--- src/rtl/three_one_mux_reg.sv ---
// 3:1 datapath mux with a combinational output and a valid-qualified registered output.
// Optional `THREE_ONE_MUX_ERR_CNT_EN adds err_cnt, a saturating count of illegal-select beats.
module three_one_mux_reg #(
   parameter int unsigned size = 32
) (
   input  logic            clk,
   input  logic            rst_n,
   input  logic [size-1:0] in0,
   input  logic [size-1:0] in1,
   input  logic [size-1:0] in2,
   input  logic [1:0]      select,
   input  logic            in_valid,
   output logic [size-1:0] out_comb,
   output logic [size-1:0] out,
   output logic            out_valid,
   output logic            sel_err
`ifdef THREE_ONE_MUX_ERR_CNT_EN
   ,
   output logic [7:0]      err_cnt
`endif
);

   logic [size-1:0] mux_val;
   logic            sel_illegal;

   logic [size-1:0] out_q, out_d;
   logic            out_valid_q, out_valid_d;
   logic            sel_err_q, sel_err_d;

   assign sel_illegal = (select == 2'b11);

   // Illegal select drives zero so neither path can ever show X.
   always_comb begin
      mux_val = '0;
      case (select)
         2'b00:   mux_val = in0;
         2'b01:   mux_val = in1;
         2'b10:   mux_val = in2;
         default: mux_val = '0;
      endcase
   end

   assign out_comb = mux_val;

   always_comb begin
      out_d       = out_q;
      out_valid_d = in_valid;
      sel_err_d   = 1'b0;
      if (in_valid) begin
         out_d     = mux_val;
         sel_err_d = sel_illegal;
      end
   end

   always_ff @(posedge clk or negedge rst_n) begin
      if (!rst_n) begin
         out_q       <= '0;
         out_valid_q <= 1'b0;
         sel_err_q   <= 1'b0;
      end else begin
         out_q       <= out_d;
         out_valid_q <= out_valid_d;
         sel_err_q   <= sel_err_d;
      end
   end

   assign out       = out_q;
   assign out_valid = out_valid_q;
   assign sel_err   = sel_err_q;

`ifdef THREE_ONE_MUX_ERR_CNT_EN
   logic [7:0] err_cnt_q, err_cnt_d;

   always_comb begin
      err_cnt_d = err_cnt_q;
      if (in_valid && sel_illegal && (err_cnt_q != 8'hFF)) begin
         err_cnt_d = err_cnt_q + 8'd1;
      end
   end

   always_ff @(posedge clk or negedge rst_n) begin
      if (!rst_n) begin
         err_cnt_q <= 8'd0;
      end else begin
         err_cnt_q <= err_cnt_d;
      end
   end

   assign err_cnt = err_cnt_q;
`endif

endmodule

--- config.mk ---
export PLATFORM = ihp-sg13g2
export DESIGN_NAME = three_one_mux_reg
export DESIGN_NICKNAME = d
export VERILOG_FILES = /design/src/rtl/three_one_mux_reg.sv
export SDC_FILE = /design/constraint.sdc
export NUM_CORES = 1
export LEC_CHECK = 0
export ABC_AREA = 0
export BUFFER_PORTS_ARGS = -buffer_cell sg13g2_buf_2
export CORE_MARGIN = 20
export CORE_UTILIZATION = 43
export DETAILED_ROUTE_END_ITERATION = 7
export PLACE_DENSITY = 0.82
export SKIP_CTS_REPAIR_TIMING = 1
export SLEW_MARGIN = 20
export SYNTH_ARGS = -nofsm -noshare
export SYNTH_HDL_FRONTEND = slang
export SYNTH_SLANG_ARGS = --single-unit
--- constraint.sdc ---
create_clock -name clk -period 0.8 [get_ports clk]
set_input_delay 0 -clock clk [delete_from_list [all_inputs] [get_ports clk]]
set_output_delay 0 -clock clk [all_outputs]
set_load 0.02 [all_outputs]
; After elaboration in Yosys (flattened, before gate mapping)
; Index checks and enable logic that the tools add are counted.
[classes]
eq_ne = 3
n_reduce_logical = 1
muxes = 2
[op_table]
columns = cell, count
row1 = $pmux 32 s3, 1
row2 = $eq 2x2->1 const B, 2
row3 = $eq 2x1->1 const B, 1
row4 = $logic_not 2->1, 1
row5 = $mux 1, 1
[totals]
in_bits = 101
out_inout_bits = 66
word_cells = 9
ff_bits = 34

; Depth between registers and ports, before layout
; Gate-level depths: netlist (run 1).
[logic_depth]
depth_word = 2
mapped_depth = 5

; Worst setup path before layout (run 1)
; No wires, ideal clock.
[synth_path]
kind = input to register
start = input select[0]
end = register out_q[10], in the netlist out[10]
path_slack_ns = 0.217
arrival_ns = 0.459
cell_stages = 5
setup_time_ns = 0.123
cell_sequence = buf_16 nor2b_2 buf_8 a22oi_1 a21oi_1
[synth_via]
elab_chain_cells = 2
[synth_lines]
columns = element, line_no
row1 = from (decl), 11  ; input logic [1:0] select,
row2 = $eq 2x2->1 (tied with other cells), 35  ; case (select)
row3 = $pmux 32 s3 (*), 35
row4 = to (signal assigned), 61  ; out_q <= out_d;
row5 = to (decl), 26  ; logic [size-1:0] out_q, out_d;
; Mark *: on every way between the ends. The rest lies on a longest branch, timed or not.
; A chain may end at the register's enable or synchronous reset.

; Final worst setup path (run 1)
[layout_path]
start = input select[0]
end = output out_comb[27]
[layout_via]
elab_chain_cells = 2
[layout_lines]
columns = element, line_no
row1 = $eq 2x2->1 (tied with other cells), 35
row2 = $pmux 32 s3 (*), 35
row3 = to (decl), 13  ; output logic [size-1:0] out_comb,
; Marked as above.

==> results_dict.tcl, run 1 <==
set metrics [dict create \
    status "finished clean" \
    insertedDiodeCount 0 \
    cts-root-buf "buf_4" \
    crit_type "primary input to output port" \
    nFillCells 389 \
    cts_buffers 9 \
    power.leakage_nw 204 \
    crit_chain "buf_2, buf_8, buf_2, mux2_1, a22oi_1, inv_1, buf_2" \
    post-route-util 0.681 \
    clkTransAtPathRegs_ps 40 \
    clock-sinks 34 \
    finClkSkew_ps 0 \
    pre_cts_ws_ps 1.01 \
    coreArea_mm2 0.00797 \
    first_pass_iters 4 \
    worstPathRequired_ps 800 \
    rows 23 \
    initial_core_util 0.457 \
    place_congestion 0.597 \
    crit_path_start_kind "primary input" \
    fin_area_mm2 0.00543 \
    crit_top_cell "buf_2" \
    dp_hpwl_mm 9.85 \
    wl_metal3_mm 4.53 \
    syn_inst 214 \
    portBuffers 166 \
    via_per_inst 5.60 \
    drive_gt1_frac 0.478 \
    power_density_mw_per_mm2 816 \
    die_h_um 132 \
    clk_latency_ps 220 \
    placed_cell_area_mm2 0.00524 \
    dp_cells 398 \
    dr_wl_metal4_um 403 \
    fin_cells 414 \
    yosys.area.top_type "dfrbpq_1" \
    grt_overflow_total 0 \
    fin_nets 511 \
    drv_cap 0 \
    drv_fanout 0 \
    syn_nets 315 \
    cp_slowest_cell "mux2_1" \
    synth_cell_type_count 14 \
    grt_first_pass_wirelength_mm 16.9 \
    wl_per_cell_um 28.0 \
    grt_use_total 0.0901 \
    area_growth_pct 49.1 \
    design.die.area_mm2 0.0174 \
    multiInputGateArea_mm2 0.00148 \
    relSlewSlack 0.906 \
    cts_tree "done" \
    critPathCaptureType "output port" \
    drc 0 \
    ys_warn_count 1 \
    final-setup-viol-count 0 \
    drt-total-wl_mm 11.6 \
    slowest_delay_ps 180 \
    grt_max_degree 9 \
    hold_class "primary input to async pin" \
    cts.path.max_buffers 2 \
    hold_viol 0 \
    min_period_over_period 0.934 \
    finalSetupTns_ps 0 \
    taps 0 \
    tightest_slew_ps 236 \
    grt_antenna_before_repair 0 \
    num_io_pins 167 \
    avgSynthCellArea_um2 17.0 \
    yosysSeqAreaShare 0.458 \
    die_w_um 132 \
    htree_levels 3 \
    crit_arrival_ps 750 \
    ys_seq_elements 34 \
    fmax_ghz 1.34 \
    max-vdd-ir-drop_mv 8.04 \
    fin_crit_ps 747 \
    syn-cell-area_mm2 0.00364 \
    synth_top_area_share 0.458 \
    ant_nets 0 \
    drt_iter0_markers 212 \
    cp_max_fo 7 \
    synthTopCellsByArea "dfrbpq_1, mux2_1, a22oi_1" \
    routedLengthmetal2_mm 6.67 \
    grt_pass1_vias 2314 \
    area.sequential_mm2 0.00167 \
    rsz0062_at_grt "no" \
    slew_violations 0 \
    finalWorstSetupSlack_ps 52.8 \
    vias 2317 \
    mostFrequentLayoutCells "buf_2, inv_1, dfrbpq_1" \
    mostFrequentLayoutCell "buf_2" \
]
==> synthesized netlist by cell type <==
master and n:
nor2_1 32, buf_8 9, mux2_1 29, mux2_2 3, a22oi_1 32, dfrbpq_1 34
nor2b_2 1, inv_1 32, and3_1 1, inv_2 1, buf_16 1, buf_1 6
a21oi_1 32, buf_2 1
==> sequential cells by signal, indices dropped and copies added, names as in the netlist <==
name	flops
sel_err	1
out	32
out_valid	1
==> per-stage QoR <==
step                power, W  hold WS (ps)
CTS                  0.00444         -55.8
detailed placement   0.00359           176
finish               0.00443          19.7
floorplan            0.00307          32.2
global placement     0.00356           180
global route         0.00459          11.9
==> cell type report <==
type,instances,share of cell area
Clock buffer,9,0.0241
Timing Repair Buffer,202,0.356
Inverter,33,0.0334
Multi-Input combinational cell,130,0.273
Clock inverter,6,0.00602
Sequential cell,34,0.307
==> metal layers <==
| layer | vias up | GRT usage | part of all wire |
|---|---|---|---|
| Metal1 | 1153 | - | - |
| Metal2 | 1075 | 0.255 | 0.57 |
| Metal3 | 89 | 0.123 | 0.39 |
| Metal4 | 0 | 0 | 0.035 |
| Metal5 | - | 0 | 0 |
==> critical path, delay by kind of cell <==
| kind | cells | cell delay, ps |
|---|---|---|
| buffers and inverters | 5 | 430 |
| multiplexers | 1 | 180 |
| AO/OA/AOI/OAI | 1 | 120 |
==> path summary, 6_finish.rpt <==
path | to | start | cells after the start | slack [ps]
min in group clk | out[29] | in2[29] | 3 | 30
setup / recovery | out_comb[27] | select[0] | 7 | 50
hold reg to reg | out[7] | out[7] | 2 | 300
max in group asynchronous | out[9] | rst_n | 2 | 470
setup reg to reg | out[22] | out[22] | 2 | 370
hold / removal | out[8] | rst_n | 1 | 20
==> kinds of logic after synthesis <==
logic type	Yosys count	synth area share
multiplexers	32	0.161
flip-flops	34	0.458
buffers and inverters	50	0.135
AO/OA/AOI/OAI	64	0.175
AND/OR/NAND/NOR	34	0.0708
==> report_power, final <==
group	total [W]	internal, W	switching [W]
registers	0.00251	0.00246	0.0000548
clock network	0.000861	0.000434	0.000426
logic	0.00105	0.000500	0.000554
total	0.00443	0.00339	0.00104
(Power assumes the default switching activity.)
==> run 2: changes to the inputs <==
--- a/config.mk
+++ b/config.mk
@@ -7,10 +7,13 @@
 export LEC_CHECK = 0
 export ABC_AREA = 0
 export BUFFER_PORTS_ARGS = -buffer_cell sg13g2_buf_2
+export CAP_MARGIN = 20
+export CELL_PAD_IN_SITES_DETAIL_PLACEMENT = 1
+export CELL_PAD_IN_SITES_GLOBAL_PLACEMENT = 1
 export CORE_MARGIN = 20
-export CORE_UTILIZATION = 43
+export CORE_UTILIZATION = 31
 export DETAILED_ROUTE_END_ITERATION = 7
-export PLACE_DENSITY = 0.82
+export PLACE_DENSITY_LB_ADDON = 0.1
 export SKIP_CTS_REPAIR_TIMING = 1
 export SLEW_MARGIN = 20
 export SYNTH_ARGS = -nofsm -noshare
==> results_dict.tcl, run 2 (synthesis gave the netlist of run 1 again) <==
set metrics [dict create \
    status "finished clean" \
    power.leakage_nw 344 \
    pwr-share-clk 0.193 \
    reg2reg_to "out[5]" \
    cts_buffers 9 \
    p_sw_w 0.00105 \
    rr_startpoint "out[5]" \
    grt_max_degree 9 \
    cts_tree "done" \
    cp_max_fo 8 \
    fmax_ghz 1.39 \
    die_w_um 148 \
    finClkSkew_ps 0 \
    crit_chain "buf_2, buf_8, nor2b_2, buf_2, buf_8, a22oi_1, inv_1, buf_2" \
    grt_first_pass_wirelength_mm 18.4 \
    dr_wl_metal4_um 90 \
    drc 0 \
    htree_levels 3 \
    hold_viol 0 \
    reg2regPathDepth 2 \
    via_per_inst 5.29 \
    rsz0062_at_grt "no" \
    internal_power_w 0.00341 \
    mostFrequentLayoutCells "buf_2, inv_1, dfrbpq_1" \
    whs_ps 24.2 \
    drive_gt1_frac 0.468 \
    design.die.area_mm2 0.0220 \
    clkTransAtPathRegs_ps 40 \
    path_depth 8 \
    first_pass_iters 4 \
    p_comb_frac 0.243 \
    dp_hpwl_mm 11.1 \
    max-vdd-ir-drop_mv 8.93 \
    taps 0 \
    fin_cells 421 \
    drv_cap 0 \
    area_growth_pct 51.6 \
    portBuffers 166 \
    grt_overflow_total 0 \
    min_period_over_period 0.898 \
    num_io_pins 167 \
    fin_nets 518 \
    fin_area_mm2 0.00552 \
    rows 27 \
    ant_nets 0 \
    clk_latency_ps 220 \
    initial_core_util 0.330 \
    place_congestion 0.598 \
    placed_cell_area_mm2 0.00531 \
    cts-root-buf "buf_4" \
    wl_metal3_mm 5.63 \
    slowest_delay_ps 130 \
    worstPathRequired_ps 800 \
    final-setup-viol-count 0 \
    crit_type "primary input to output port" \
    tightest_slew_ps 218 \
    crit_arrival_ps 720 \
    nFillCells 811 \
    drt_iter0_markers 92 \
    insertedDiodeCount 0 \
    dp_cells 403 \
    power_frac_seq 0.564 \
    hold_class "primary input to flip-flop" \
    mostFrequentLayoutCell "buf_2" \
    coreArea_mm2 0.0110 \
    critPathCapture "out_comb[12]" \
    fin_crit_ps 718 \
    crit_top_cell "buf_2" \
    relSlewSlack 0.913 \
    grt_pass1_vias 2468 \
    drt-total-wl_mm 12.7 \
    clock-sinks 34 \
    routedLengthmetal2_mm 6.98 \
    largest_reg_flops 32 \
    critPathCaptureType "output port" \
    grt_use_total 0.0779 \
    grt_antenna_before_repair 0 \
    worstSetupStartpoint "select[0]" \
    die_h_um 148 \
    cp_slowest_cell "a22oi_1" \
    vias 2227 \
    slew_violations 0 \
    cts.path.max_buffers 2 \
    wl_per_cell_um 30.2 \
    switching_share 0.235 \
    crit_path_start_kind "primary input" \
    drv_fanout 0 \
    cp_top_family "buffers and inverters" \
    power_density_mw_per_mm2 807 \
    r2r_slack_ps 360 \
    path_buf_inv 6 \
]
[run 2: cell count changes in the layout (fill, tap and decap cells not counted)]
cell / previous run / this run
buf_16: 0 / 1
buf_1: 17 / 24
buf_8: 7 / 8
dlygate4sd3_1: 1 / 2
buf_4: 13 / 10
[run 2: through the flow]
| stage | setup TNS, ps | total power, W | utilization | setup slack, ps |
|---|---|---|---|---|
| 3_3_place_gp | 0 | 0.00360 | 0.481 | 25.3 |
| 2_1_floorplan | 0 | 0.00307 | - | 217 |
| 3_5_place_dp | -83.2 | 0.00362 | 0.481 | -24.3 |
| 6_report | 0 | 0.00445 | 0.501 | 81.9 |
| 4_1_cts | 0 | 0.00449 | 0.496 | 47.2 |
| 5_1_grt | 0 | 0.00466 | 0.501 | 12.3 |
[run 2: tightest hold or removal path: cells and delay by family]
kind | cells | cell delay (ps)
AOI/OAI and AO/OA | 2 | 150
buffers and inverters | 1 | 60
[run 2: final cells by class]
class	instances	area (um^2)	share of cell area
multi-input combinational	130	1480	0.269
clock inverter	6	32.7	0.00592
inverter	33	181	0.0329
clock buffer	9	131	0.0237
timing repair buffer	209	2020	0.367
sequential	34	1670	0.302
[run 2: worst min path at each step]
stage                    from   endpoint  slack [ps]  cells after the start
finish                in2[30]    out[30]          20                      3
floorplan            in_valid  out_valid          30                      0
global route         in_valid     out[1]          20                      3
global placement    select[1]    sel_err         180                      2
detailed placement  select[1]    sel_err         180                      2
CTS                 select[1]    sel_err         -60                      2
[run 2: power by group through the flow]
stage          registers (W)  clock network, W  logic [W]
2_1_floorplan        0.00263                 0   0.000435
3_3_place_gp         0.00253                 0    0.00107
3_5_place_dp         0.00253                 0    0.00109
4_1_cts              0.00251          0.000885    0.00109
5_1_grt              0.00252          0.000963    0.00118
6_report             0.00251          0.000860    0.00108
[run 2: routing by layer]
layer / vias up / share of wire / track usage
Metal5: - / 0.0015 / 0
Metal4: 2 / 0.0071 / 0
Metal2: 1037 / 0.55 / 0.198
Metal1: 1169 / - / -
Metal3: 19 / 0.44 / 0.123
==> run 3: changes to the inputs <==
--- a/config.mk
+++ b/config.mk
@@ -14,6 +14,7 @@
 export CORE_UTILIZATION = 31
 export DETAILED_ROUTE_END_ITERATION = 7
 export PLACE_DENSITY_LB_ADDON = 0.1
+export SETUP_SLACK_MARGIN = 0.2
 export SKIP_CTS_REPAIR_TIMING = 1
 export SLEW_MARGIN = 20
 export SYNTH_ARGS = -nofsm -noshare
==> results_dict.tcl, run 3 (synthesis gave the netlist of run 1 again) <==
set metrics [dict create \
    status "finished clean" \
    min_from "in_valid" \
    worstSetupStartpoint "select[0]" \
    reg2reg_to "out[5]" \
    wl_per_cell_um 29.9 \
    power_w 0.00464 \
    min_period_over_period 0.850 \
    cp_max_fo 5 \
    r2r_slack_ps 360 \
    power.leakage_nw 318 \
    mostFrequentLayoutCell "buf_2" \
    clk_latency_ps 220 \
    hold_viol 0 \
    critPathCapture "out_comb[30]" \
    slew_violations 0 \
    via_per_inst 5.20 \
    cts_buffers 9 \
    num_io_pins 167 \
    hold_class "primary input to flip-flop" \
    grt_antenna_before_repair 0 \
    drv_cap 0 \
    dp_cells 403 \
    taps 0 \
    portBuffers 166 \
    clkTransAtPathRegs_ps 40 \
    max-vdd-ir-drop_mv 7.03 \
    coreArea_mm2 0.0110 \
    reg2regPathDepth 2 \
    critPathCaptureType "output port" \
    first_pass_iters 4 \
    insertedDiodeCount 0 \
    nFillCells 787 \
    power_density_mw_per_mm2 760 \
    drt_iter0_markers 87 \
    crit_arrival_ps 680 \
    grt_first_pass_wirelength_mm 18.4 \
    drt-total-wl_mm 13.5 \
    design.die.area_mm2 0.0220 \
    finClkSkew_ps 0 \
    die_h_um 148 \
    fin_area_mm2 0.00611 \
    cts.path.max_buffers 2 \
    tightest_slew_ps 225 \
    grt_max_degree 9 \
    drv_fanout 0 \
    drive_gt1_frac 0.454 \
    grt_use_total 0.0779 \
    place_congestion 0.598 \
    rows 27 \
    grt_pass1_vias 2468 \
    crit_type "primary input to output port" \
    relSlewSlack 0.910 \
    drc 0 \
    initial_core_util 0.330 \
    ant_nets 0 \
    grt_overflow_total 0 \
    vias 2352 \
    rr_startpoint "out[5]" \
    fin_nets 549 \
    placed_cell_area_mm2 0.00531 \
    cts-root-buf "buf_4" \
    area_growth_pct 67.8 \
    cts_tree "done" \
    routedLengthmetal2_mm 7.58 \
    fin_crit_ps 680 \
    fmax_ghz 1.47 \
    htree_levels 3 \
    largest_reg_flops 32 \
    dr_wl_metal4_um 107 \
    dp_hpwl_mm 11.1 \
    worstPathRequired_ps 800 \
    final-setup-viol-count 0 \
    rsz0062_at_grt "yes" \
    fin_cells 452 \
    wl_metal3_mm 5.81 \
    finalSetupTns_ps 0 \
    crit_path_start_kind "primary input" \
    die_w_um 148 \
    mostFrequentLayoutCells "buf_2, buf_1, inv_1" \
    clock-sinks 34 \
    post-route-util 0.554 \
]
==> run 3: stage by stage <==
stage	hold WS (ps)	setup WS, ps
6_report	27.9	120
5_1_grt	18.3	82.4
4_1_cts	-60.6	47.2
3_5_place_dp	178	-24.3
3_3_place_gp	177	25.3
2_1_floorplan	32.2	217
==> run 3: critical path, cell delays in order <==
cell     delay [ps]
buf_16           60
buf_16           70
buf_1            70
mux2_2          170
a22oi_1         130
inv_1            90
buf_8            90
==> run 3: worst min path at each step <==
stage | endpoint | slack [ps] | depth (start not counted)
6_report | sel_err | 30 | 2
5_1_grt | sel_err | 20 | 2
4_1_cts | sel_err | -60 | 2
3_5_place_dp | sel_err | 180 | 2
3_3_place_gp | sel_err | 180 | 2
2_1_floorplan | out_valid | 30 | 0
==> run 3: where the power goes <==
| part | switching, W | internal [W] |
|---|---|---|
| logic | 0.000613 | 0.000653 |
| clock network | 0.000429 | 0.000435 |
| registers | 0.0000551 | 0.00246 |
| total | 0.00110 | 0.00354 |
==> run 3: metal layers <==
metal   GRT usage  share of wire  up-vias
Metal5          0              0        -
Metal4          0         0.0079        0
Metal3      0.123           0.43       16
Metal2      0.198           0.56     1102
Metal1          -              -     1234
==> run 3: final cells by class <==
type,instances,area (um^2),area share
Timing Repair Buffer,240,2600,0.426
Clock buffer,9,131,0.0214
Clock inverter,6,32.7,0.00535
Inverter,33,185,0.0303
Multi-Input combinational cell,130,1490,0.245
Sequential cell,34,1670,0.273
